--- src/rtl/clk_rst_seq_pkg.sv ---
// Shared types and helpers for the clock-enable / reset sequencer.
// The watchdog is compiled in only when CLK_RST_SEQ_WATCHDOG_EN is defined.
package clk_rst_seq_pkg;

    typedef enum logic [2:0] {
        ST_IDLE,
        ST_HOLD,
        ST_STAGGER,
        ST_RUN,
        ST_DONE
    } seq_state_e;

    // Bits needed to hold values 0..max_val; never narrower than one bit.
    function automatic int cnt_width(input int max_val);
        return (max_val < 1) ? 1 : $clog2(max_val + 1);
    endfunction

    // Cycles between the release of channel 0 and the release of channel ch.
    function automatic int release_offset(input int ch, input int stagger);
        return ch * stagger;
    endfunction

endpackage

--- src/rtl/ce_divider.sv ---
// Per-domain clock-enable divider: strobes once every 'ratio' cycles while not cleared.
// A ratio of 0 or 1 makes the enable continuously high.
module ce_divider
    import clk_rst_seq_pkg::*;
#(
    parameter int DIV_W = 8
) (
    input  logic             clk,
    input  logic             rst_n,
    input  logic             clr,
    input  logic [DIV_W-1:0] ratio,
    output logic             ce
);

    logic [DIV_W-1:0] cnt;
    logic             bypass;
    logic             hit;

    assign bypass = (ratio <= DIV_W'(1));
    assign hit    = (cnt == DIV_W'(ratio - 1'b1));
    assign ce     = !clr && (bypass || hit);

    // Counter sits at zero while the domain is in reset so the first strobe lands ratio cycles after release.
    always_ff @(posedge clk or negedge rst_n) begin
        if (!rst_n) begin
            cnt <= '0;
        end else if (clr || bypass || hit) begin
            cnt <= '0;
        end else begin
            cnt <= cnt + 1'b1;
        end
    end

endmodule

--- src/rtl/clk_rst_seq.sv ---
// Clock-enable and staggered reset sequencer for FPGA and simulation tops.
// Define CLK_RST_SEQ_WATCHDOG_EN to enable the run-length watchdog and the timeout flag.
module clk_rst_seq
    import clk_rst_seq_pkg::*;
#(
    parameter int NUM_CH    = 2,
    parameter int DIV_W     = 8,
    parameter int HOLD_W    = 16,
    parameter int STAGGER   = 4,
    parameter int TIMEOUT_W = 32
) (
    input  logic                    clk,
    input  logic                    rst_n,
    input  logic                    start,
    input  logic                    abort,
    input  logic [NUM_CH*DIV_W-1:0] div_ratio,
    input  logic [HOLD_W-1:0]       hold_cycles,
    input  logic [TIMEOUT_W-1:0]    timeout_cycles,
    output logic [NUM_CH-1:0]       ce_out,
    output logic [NUM_CH-1:0]       rst_out,
    output logic                    running,
    output logic                    timeout
);

    localparam int STG_MAX = release_offset(NUM_CH - 1, STAGGER);
    localparam int STG_W   = cnt_width(STG_MAX);

    seq_state_e              state;
    logic [HOLD_W-1:0]       hold_cnt;
    logic [HOLD_W-1:0]       hold_lat;
    logic [HOLD_W-1:0]       hold_eff;
    logic [NUM_CH*DIV_W-1:0] div_lat;
    logic [STG_W-1:0]        stg_cnt;
    logic                    stg_last;

`ifdef CLK_RST_SEQ_WATCHDOG_EN
    logic [TIMEOUT_W-1:0]    wd_cnt;
    logic [TIMEOUT_W-1:0]    timeout_lat;
    logic                    timeout_r;

    assign timeout = timeout_r;
`else
    logic                    unused_timeout_cycles;

    assign unused_timeout_cycles = ^timeout_cycles;
    assign timeout               = 1'b0;
`endif

    assign hold_eff = (hold_cycles == '0) ? HOLD_W'(1) : hold_cycles;
    assign stg_last = ((int'(stg_cnt) + 1) == STG_MAX);

    // Abort outranks every other event once a sequence has been started; IDLE ignores it.
    always_ff @(posedge clk or negedge rst_n) begin
        if (!rst_n) begin
            state    <= ST_IDLE;
            rst_out  <= '1;
            running  <= 1'b0;
            hold_cnt <= '0;
            hold_lat <= '0;
            div_lat  <= '0;
            stg_cnt  <= '0;
`ifdef CLK_RST_SEQ_WATCHDOG_EN
            wd_cnt      <= '0;
            timeout_lat <= '0;
            timeout_r   <= 1'b0;
`endif
        end else if (abort && state != ST_IDLE) begin
            state    <= ST_HOLD;
            hold_cnt <= hold_lat;
            stg_cnt  <= '0;
            rst_out  <= '1;
            running  <= 1'b0;
        end else begin
            case (state)
                ST_IDLE, ST_DONE: begin
                    if (start) begin
                        state    <= ST_HOLD;
                        hold_cnt <= hold_eff;
                        hold_lat <= hold_eff;
                        div_lat  <= div_ratio;
                        stg_cnt  <= '0;
`ifdef CLK_RST_SEQ_WATCHDOG_EN
                        timeout_lat <= timeout_cycles;
                        timeout_r   <= 1'b0;
`endif
                    end
                end
                ST_HOLD: begin
                    if (hold_cnt == '0) begin
                        rst_out[0] <= 1'b0;
                        stg_cnt    <= '0;
                        if (NUM_CH == 1) begin
                            state   <= ST_RUN;
                            running <= 1'b1;
`ifdef CLK_RST_SEQ_WATCHDOG_EN
                            wd_cnt  <= '0;
`endif
                        end else begin
                            state <= ST_STAGGER;
                        end
                    end else begin
                        hold_cnt <= hold_cnt - 1'b1;
                    end
                end
                ST_STAGGER: begin
                    for (int i = 1; i < NUM_CH; i++) begin
                        if ((int'(stg_cnt) + 1) == release_offset(i, STAGGER)) begin
                            rst_out[i] <= 1'b0;
                        end
                    end
                    if (stg_last) begin
                        state   <= ST_RUN;
                        running <= 1'b1;
`ifdef CLK_RST_SEQ_WATCHDOG_EN
                        wd_cnt  <= '0;
`endif
                    end else begin
                        stg_cnt <= stg_cnt + 1'b1;
                    end
                end
                ST_RUN: begin
`ifdef CLK_RST_SEQ_WATCHDOG_EN
                    if (timeout_lat != '0 && wd_cnt == timeout_lat - 1'b1) begin
                        state     <= ST_DONE;
                        rst_out   <= '1;
                        running   <= 1'b0;
                        timeout_r <= 1'b1;
                    end else begin
                        wd_cnt <= wd_cnt + 1'b1;
                    end
`endif
                end
                default: begin
                    state <= ST_IDLE;
                end
            endcase
        end
    end

    for (genvar i = 0; i < NUM_CH; i++) begin : g_div
        ce_divider #(
            .DIV_W (DIV_W)
        ) u_div (
            .clk   (clk),
            .rst_n (rst_n),
            .clr   (rst_out[i]),
            .ratio (div_lat[i*DIV_W +: DIV_W]),
            .ce    (ce_out[i])
        );
    end

endmodule

--- config.mk ---
export PLATFORM = asap7
export DESIGN_NAME = clk_rst_seq
export DESIGN_NICKNAME = d
export VERILOG_FILES = /design/src/rtl/clk_rst_seq_pkg.sv /design/src/rtl/ce_divider.sv /design/src/rtl/clk_rst_seq.sv
export SDC_FILE = /design/constraint.sdc
export NUM_CORES = 1
export LEC_CHECK = 0
export BUFFER_PORTS_ARGS = -buffer_cell BUFx3_ASAP7_75t_R
export CORE_MARGIN = 1
export CORE_UTILIZATION = 52
export CORNER = BC
export DETAILED_ROUTE_END_ITERATION = 10
export GPL_ROUTABILITY_DRIVEN = 0
export GPL_TIMING_DRIVEN = 0
export PLACE_DENSITY = 0.75
export SLEW_MARGIN = 30
export SYNTH_ARGS = -nofsm -noshare
export SYNTH_HDL_FRONTEND = slang
export SYNTH_SLANG_ARGS = --single-unit
--- constraint.sdc ---
# times in ps, capacitances in fF
create_clock -name clk -period 370 [get_ports clk]
set_input_delay 55.5 -clock clk [delete_from_list [all_inputs] [get_ports clk]]
set_output_delay 55.5 -clock clk [all_outputs]
set_load 5 [all_outputs]
==> out/results.ini, run 1 <==
[worst_setup_path]
timing.rr.start = div_lat[9]
r2r-end = g_div[1].u_div.cnt[0]
crit_type = reg -> out
crit_path_start_kind = flip-flop
cp_max_fo = 9
slowest_stage = DFFASRHQNx1
cpMostUsedCell = XNOR2x2
endpoint = ce_out[1]
crit_chain = AND4x2 > XNOR2x2 > XNOR2x2 > OR5x1 > OA21x2 > BUFx6f > NOR2x1 > BUFx2 > BUFx3
worstPathRequired_ps = 315
crit_start = div_lat[9]
end_kind = output port
reg2reg_slack_ps = 141
critPathArrivalTime_ps = 296
rr_worst_depth = 7
cpPeakStageDelay_ps = 60

[floorplan]
die_area_um2 = 169
core-area_um2 = 118
die-height_um = 13.0
start_util_pct = 53.1
io_pins = 74
rows = 40
fp.dieW_um = 13.0

[cells_and_area]
seq_area_um2 = 27.3
nets = 627
syn_to_final_growth_pct = 16.9
final_cell_mix = DFFASRHQNx1, TIEHIx1, AO21x1, BUFx3, INVx1
n_fill_cell = 649
multi_input_area_um2 = 31.7
drive_above_1_share_pct = 31.9
diodes = 0

[clock_network]
hold_buffers = 0
h-tree-depth = 3
cts_tree = built
cts_resized = 0
postCtsSetupRepairBufs = 0
cts_made_buffers = 9
ctsRootBufferMaster = BUFx4
cts_buffer_depth = 2
path_clk_slew_ps = 20
clock-sinks = 72
clock_latency_ps = 48

[detailed_routing]
routedWlPerCell_um = 1.96
final_antenna_net_count = 0
first_pass_iters = 5
vias = 4522
drc = 0
drt_iter0_drc = 102
m2_length_um = 455
routed-wl-m4_um = 128
via_per_inst = 7.02
wirelength_um = 1270
route.m3.wl_um = 651

[timing]
holdWs_ps = 17.3
finalSetupViolCount = 0
drv_slew = 0
fin_tns_setup_ps = 0
tightest_slew_ps = 202
relSlewSlack_pct = 36.7
finClkSkew_ps = 3.09
fmax_ghz = 2.84
rsz0062_at_grt = no
hold_viol = 0
min_period_over_period_pct = 95.1
layout_min_cycle_time_ps = 352
worst_slack_ps = 18.3

[synthesis]
ys_seq_elements = 72
syn_avg_cell_area_um2 = 0.144
synth_flop_cell = DFFASRHQNx1
async_flop_share_pct = 100
yosysSeqAreaShare_pct = 43.4
synthCells = 438
synth_warnings = 1
yosys.cell_types.count = 40
netlist_area_um2 = 62.9

[flow_run]
drv_cap = 0

[status]
status = finished clean

[hold_path]
min_path_type = in -> reg

[power_and_ir_drop]
ir_drop_mv = 6.08
power_density_nw_per_um2 = 13700
p_leak_nw = 36.4

[placement]
port_buffers = 39
dp_hpwl_um = 927
pre_cts_slack_ps = 74.0

[grt]
grt_max_degree = 73
overflow = 0
track_usage_pct = 9.48
grt_pass1_wl_um = 2030
grt_pass1_vias = 4210

[report_power, final]
group	total, mW	internal [mW]	leakage, nW	switching (mW)
sequential	0.424	0.332	8.04	0.0921
combinational	0.389	0.224	27.2	0.165
clock	0.192	0.0713	1.17	0.121
[stage by stage]
step,cell area (um2),power (mW),utilization (%),cells
finish,73.5,1.01,62.1,644
global route,73.5,1.04,62.1,644
CTS,73.5,1.01,62.1,644
detailed placement,71.7,0.817,60.6,628
global placement,71.7,0.809,60.6,628
floorplan,66.0,0.760,-,509
[logic make-up after synthesis]
group,share of synthesized area (%)
AND/OR/NAND/NOR,22.5
AO/OA/AOI/OAI,21.2
flip-flops,43.4
buffers and inverters,6.10
XOR/XNOR,6.65
other,0.139
[Yosys cell counts (5+ instances only)]
master	number	share of area [%]
OR3x1	9	1.3
DFFASRHQNx1	72	43
OAI21x1	9	1.7
OR5x1	5	0.93
AND4x1	14	2.3
AND2x2	17	2.4
NAND2x1	21	2.9
AO21x1	53	7.4
AO21x2	7	1.1
OA21x2	18	2.9
BUFx2	22	2.6
NOR2x1	33	4.6
AND3x1	24	3.3
OR2x2	8	1.1
INVx1	35	2.4
OA211x2	13	2.4
XNOR2x2	15	3.8
XOR2x2	10	2.6
AOI21x1	12	2.2
[area by class of cell]
| type | instances | share of cell area (%) |
|---|---|---|
| multi-input combinational | 301 | 43.1 |
| sequential | 72 | 37.1 |
| timing repair buffer | 39 | 4.64 |
| tie | 73 | 4.34 |
| tap | 80 | 3.17 |
| buffer | 28 | 3.13 |
| inverter | 35 | 2.08 |
| clock buffer | 9 | 1.25 |
| clock inverter | 7 | 1.15 |
[state kept, by name, summed over array words and instances (netlist names)]
name,flops
div_lat,16
g_div.u_div.cnt,16
hold_cnt,16
hold_lat,16
stg_cnt,3
rst_out,2
state,2
running,1
[worst max-delay path: cells and delay by family, from the launching register on]
kind | cells | cell delay [ps]
AO/OA/AOI/OAI | 1 | 19
flip-flops | 1 | 60
buffers and inverters | 3 | 43
AND/OR/NAND/NOR | 3 | 75
XOR/XNOR | 2 | 48
[layer usage]
metal  global-route usage (%)  up-vias  part of all wire, %
M7                          0        -                    0
M1                          -     1687                    -
M4                       2.44       44                   10
M5                       2.45        0                  2.3
M6                          0        0                    0
M2                       22.1     2512                   36
M3                       19.4      279                   51
[how the worst min path moves through the flow]
stage,end,from,cells after the start
after floorplan,rst_out[0],rst_n,0
after global placement,hold_cnt[11],hold_cnt[11],1
after detailed placement,hold_cnt[11],hold_cnt[11],1
after CTS,div_lat[4],div_ratio[4],2
after global routing,div_lat[4],div_ratio[4],2
final,div_lat[4],div_ratio[4],2
(Power assumes the default switching activity.)
==> run 2, diff against run 1 <==
--- a/config.mk
+++ b/config.mk
@@ -9,6 +9,7 @@
 export CORE_MARGIN = 1
 export CORE_UTILIZATION = 52
 export CORNER = BC
+export CTS_BUF_LIST = BUFx16f_ASAP7_75t_R
 export DETAILED_ROUTE_END_ITERATION = 10
 export GPL_ROUTABILITY_DRIVEN = 0
 export GPL_TIMING_DRIVEN = 0
==> out/results.ini, run 2 (synthesis results as in run 1) <==
[power_and_ir_drop]
p_switching_uw = 406  ; +7.1%
cell_internal_pwr_uw = 792  ; +26%
ir_drop_mv = 8.25  ; +36%
p_seq_share_pct = 35.7  ; -6.5 points
comb_power_share_pct = 32.6  ; -6.1 points
p_sw_share_pct = 33.9  ; -3.8 points
clkPwrFrac_pct = 31.8  ; +13 points
power_mw = 1.20  ; +19%
p_leak_nw = 38.7  ; +6.2%
power_density_nw_per_um2 = 15900  ; +16%

[worst_setup_path]
cpMostUsedCell = XNOR2x2
critPathArrivalTime_ps = 282  ; -14 ps
end_kind = output port
cpPeakStageDelay_ps = 57  ; -3 ps
slowest_stage = DFFASRHQNx1
cp_max_fo = 9  ; unchanged
cpLargestDelayFamily = simple AND/OR/NAND/NOR gates
crit_chain = AND4x2 > XNOR2x2 > XNOR2x2 > OR5x1 > OA21x2 > BUFx6f > NOR2x1 > BUFx2 > BUFx3
crit_type = reg -> out
crit_path_start_kind = flip-flop
worstPathRequired_ps = 315  ; about the same
critPathBufInv = 3  ; unchanged
reg2reg_slack_ps = 142  ; about the same

[clock_network]
h-tree-depth = 3  ; unchanged
cts_made_buffers = 9  ; unchanged
clock-sinks = 72  ; unchanged
hold_buffers = 0  ; unchanged
ctsRootBufferMaster = BUFx16f
cts_buffer_depth = 2  ; unchanged
clock_latency_ps = 37  ; -11 ps
postCtsSetupRepairBufs = 0  ; unchanged
cts_tree = built
cts_resized = 0  ; unchanged
path_clk_slew_ps = 10  ; -10 ps

[floorplan]
die_area_um2 = 169  ; unchanged
start_util_pct = 53.1  ; unchanged
core-area_um2 = 118  ; unchanged
die-height_um = 13.0  ; unchanged
fp.dieW_um = 13.0  ; unchanged
rows = 40  ; unchanged
io_pins = 74  ; unchanged

[detailed_routing]
routedWlPerCell_um = 1.98  ; +0.79%
drt_iter0_drc = 80  ; -22%
final_antenna_net_count = 0  ; unchanged
first_pass_iters = 4  ; -1
vias = 4555  ; +0.73%
via_per_inst = 7.07  ; +0.73%
drc = 0  ; unchanged
wirelength_um = 1280  ; +0.79%

[timing]
relSlewSlack_pct = 37.3  ; +0.57 points
tightest_slew_ps = 201  ; -1.82 ps
rsz0062_at_grt = no
min_period_over_period_pct = 91.3  ; -3.7 points
finalSetupViolCount = 0  ; unchanged
hold_viol = 0  ; unchanged
finClkSkew_ps = 3.28  ; +0.191 ps
drv_slew = 0  ; unchanged
fin_tns_setup_ps = 0  ; unchanged
worst_slack_ps = 32.1  ; +13.8 ps
layout_min_cycle_time_ps = 338  ; -13.8 ps
fmax_ghz = 2.96  ; +4.1%

[cells_and_area]
final_cell_mix = DFFASRHQNx1, TIEHIx1, AO21x1, BUFx3, INVx1
seq_area_um2 = 27.3  ; unchanged
syn_to_final_growth_pct = 20.0
nets = 627  ; unchanged
multi_input_area_um2 = 31.7  ; unchanged
design_area_um2 = 75.5  ; +2.7%
drive_above_1_share_pct = 31.9  ; unchanged
diodes = 0  ; unchanged
n_fill_cell = 628  ; -3.2%
utilization_pct = 63.7  ; +1.7 points

[status]
status = finished clean

[placement]
port_buffers = 39  ; unchanged
pre_cts_slack_ps = 74.0  ; unchanged
dp_hpwl_um = 927  ; unchanged
placed_area_um2 = 71.7  ; unchanged

[grt]
grt_pass1_vias = 4209  ; -0.024%
grt_max_degree = 73  ; unchanged
overflow = 0  ; unchanged
grt_pass1_wl_um = 2040  ; +0.59%
track_usage_pct = 9.54  ; +0.059 points

[flow_run]
drv_cap = 0  ; unchanged

[hold_path]
min_path_type = in -> reg

## run 2: cell count changes in the layout (fill, tap and decap cells not counted)
cell / previous run / this run
BUFx16f: 0 / 9
BUFx4: 9 / 0
## run 2: layout make-up
| type | instances | share of cell area, % |
|---|---|---|
| timing repair buffer | 39 | 4.52 |
| sequential | 72 | 36.2 |
| clock buffer | 9 | 3.83 |
| tap | 80 | 3.09 |
| multi-input combinational | 301 | 42.0 |
| inverter | 35 | 2.03 |
| buffer | 28 | 3.05 |
| tie | 73 | 4.23 |
| clock inverter | 7 | 1.12 |
## run 2: through the flow
stage               std cells  hold slack (ps)
finish                    644             30.8
global route              644             29.8
CTS                       644             30.1
detailed placement        628             39.2
global placement          628             38.9
floorplan                 509             29.7
## run 2: path summary, 6_finish.rpt
kind	from	end	cells past startpoint
worst max-delay path	div_lat[9]	ce_out[1]	9
worst min-delay path	div_ratio[9]	div_lat[9]	2
worst max register to register	div_lat[9]	g_div[1].u_div.cnt[0]	7
worst min register to register	hold_cnt[11]	hold_cnt[11]	1
max in group asynchronous	rst_n	rst_out[1]	1
min in group asynchronous	rst_n	g_div[0].u_div.cnt[0]	1
## run 2: power by group through the flow
stage | combinational [mW] | clock, mW | sequential [mW]
after floorplan | 0.343 | 0 | 0.417
after global placement | 0.381 | 0 | 0.428
after detailed placement | 0.388 | 0 | 0.429
after CTS | 0.388 | 0.382 | 0.426
after global routing | 0.405 | 0.392 | 0.433
final | 0.390 | 0.380 | 0.427
## run 2: layer usage
layer	part of all wire, %	wire, um	global-route usage, %	vias up
M1	-	-	-	1687
M2	36	459	22.1	2530
M3	51	655	19.7	301
M4	10	130	2.15	37
M5	2.4	30	2.74	0
M6	0	0	0	0
M7	0	0	0	-
==> run 3, diff against run 2 <==
--- a/config.mk
+++ b/config.mk
@@ -6,6 +6,7 @@
 export NUM_CORES = 1
 export LEC_CHECK = 0
 export BUFFER_PORTS_ARGS = -buffer_cell BUFx3_ASAP7_75t_R
+export CORE_ASPECT_RATIO = 0.75
 export CORE_MARGIN = 1
 export CORE_UTILIZATION = 52
 export CORNER = BC
==> out/results.ini, run 3 (synthesis results as in run 1) <==
[power_and_ir_drop]
ir_drop_mv = 4.65  ; -44%
p_leak_nw = 38.5  ; -0.50%
power_mw = 1.18  ; -1.1%
p_seq_share_pct = 36.2  ; +0.5 points
p_switching_uw = 397  ; -2.0%
comb_power_share_pct = 33.1  ; +0.5 points
clkPwrFrac_pct = 30.7  ; -1.1 points
p_sw_share_pct = 33.6  ; -0.31 points
cell_internal_pwr_uw = 787  ; -0.63%
power_density_nw_per_um2 = 15800  ; -0.13%

[status]
status = finished clean

[detailed_routing]
vias = 4591  ; +0.79%
drc = 0  ; unchanged
m2_length_um = 475  ; +3.5%
first_pass_iters = 4  ; unchanged
final_antenna_net_count = 0  ; unchanged
routed-wl-m4_um = 126  ; -3.1%
route.m3.wl_um = 649  ; -0.92%
wirelength_um = 1300  ; +1.7%
routedWlPerCell_um = 2.05  ; +3.7%
via_per_inst = 7.26  ; +2.7%
drt_iter0_drc = 160  ; +100%

[clock_network]
postCtsSetupRepairBufs = 0  ; unchanged
ctsRootBufferMaster = BUFx16f
path_clk_slew_ps = 10  ; about the same
hold_buffers = 0  ; unchanged
clock-sinks = 72  ; unchanged
cts_resized = 0  ; unchanged
clock_latency_ps = 38  ; about the same
cts_buffer_depth = 2  ; unchanged
h-tree-depth = 3  ; unchanged
cts_tree = built
cts_made_buffers = 9  ; unchanged

[worst_setup_path]
cpPeakStageDelay_ps = 56  ; about the same
cpMostUsedCell = XNOR2x2
end_kind = output port
critPathArrivalTime_ps = 278  ; -4 ps
crit_path_start_kind = flip-flop
timing.rr.start = hold_cnt[1]
crit_type = reg -> out
reg2reg_slack_ps = 140  ; -2 ps
slowest_stage = DFFASRHQNx1
cp_max_fo = 9  ; unchanged
endpoint = ce_out[1]
crit_chain = AND4x2 > XNOR2x2 > XNOR2x2 > OR5x1 > OA21x2 > BUFx6f > NOR2x1 > BUFx2 > BUFx3
worstPathRequired_ps = 315  ; about the same
r2r-end = hold_cnt[14]
rr_worst_depth = 7  ; unchanged
crit_start = div_lat[9]

[floorplan]
start_util_pct = 54.2  ; +1.1 points
io_pins = 74  ; unchanged
rows = 34  ; -15%
die-height_um = 11.5  ; -11%
fp.dieW_um = 14.7  ; +13%
die_area_um2 = 169  ; +0.29%
core-area_um2 = 116  ; -2.0%

[hold_path]
min_path_type = in -> reg

[placement]
port_buffers = 39  ; unchanged
dp.cells = 616  ; -1.9%
placed_area_um2 = 71.4  ; -0.49%
dp_hpwl_um = 955  ; +3.1%

[timing]
fin_tns_setup_ps = 0  ; unchanged
fmax_ghz = 3.00  ; +1.3%
drv_slew = 0  ; unchanged
hold_viol = 0  ; unchanged
relSlewSlack_pct = 40.5  ; +3.2 points
tightest_slew_ps = 190  ; -10.3 ps
finClkSkew_ps = 3.39  ; +0.106 ps
layout_min_cycle_time_ps = 334  ; -4.20 ps
rsz0062_at_grt = no
finalSetupViolCount = 0  ; unchanged
min_period_over_period_pct = 90.2  ; -1.1 points

[grt]
track_usage_pct = 9.57  ; +0.029 points
grt_pass1_wl_um = 2060  ; +1.3%
grt_max_degree = 73  ; unchanged
grt_pass1_vias = 4241  ; +0.76%
overflow = 0  ; unchanged

[cells_and_area]
final_cells = 632  ; -1.9%
syn_to_final_growth_pct = 18.8
diodes = 0  ; unchanged
final_cell_mix = DFFASRHQNx1, TIEHIx1, AO21x1, BUFx3, INVx1
drive_above_1_share_pct = 31.9  ; unchanged
utilization_pct = 64.4  ; +0.69 points
nets = 627  ; unchanged
design_area_um2 = 74.7  ; -0.97%

[flow_run]
drv_cap = 0  ; unchanged

[run 3: metrics by stage]
stage	hold WS [ps]	setup WS [ps]
after floorplan	29.7	93.9
after global placement	38.6	77.8
after detailed placement	40.1	76.0
after CTS	27.7	33.9
after global routing	27.8	25.3
final	29.1	36.3
[run 3: how the worst min path moves through the flow]
stage / start / to / slack [ps] / cells after the start
detailed placement: hold_cnt[11] / hold_cnt[11] / 40 / 1
CTS: div_ratio[14] / div_lat[14] / 28 / 2
floorplan: rst_n / rst_out[0] / 30 / 0
global route: div_ratio[11] / div_lat[11] / 28 / 2
global placement: hold_cnt[11] / hold_cnt[11] / 39 / 1
finish: div_ratio[14] / div_lat[14] / 29 / 2
[run 3: worst max-delay path: cells and delay by family (launching register included)]
family | cells | cell delay, ps
AOI/OAI and AO/OA | 1 | 19
DFF | 1 | 56
xor gates and xnor gates | 2 | 47
and+or+nand+nor | 3 | 73
buffers and inverters | 3 | 43
[run 3: layout make-up]
class | count | area [um2]
Fill cell | 636 | 41.3
Multi-Input combinational cell | 301 | 31.7
Sequential cell | 72 | 27.3
Timing Repair Buffer | 39 | 3.41
Tie cell | 73 | 3.19
Clock buffer | 9 | 2.89
Buffer | 28 | 2.30
Tap cell | 68 | 1.98
Inverter | 35 | 1.53
Clock inverter | 7 | 0.467
[run 3: power by group through the flow]
stage / Clock, mW / Combinational, mW / Sequential, mW
after detailed placement: 0 / 0.389 / 0.431
after global routing: 0.374 / 0.407 / 0.433
after CTS: 0.366 / 0.390 / 0.427
after floorplan: 0 / 0.343 / 0.417
after global placement: 0 / 0.382 / 0.429
final: 0.364 / 0.392 / 0.428
[run 3: metal layers]
metal  track usage, %  part of all wire (%)  vias up
M1                  -                     -     1686
M2               22.3                    37     2558
M3               19.0                    50      305
M4               2.58                   9.7       42
M5               3.05                   3.5        0
M6                  0                     0        0
M7                  0                     0        -
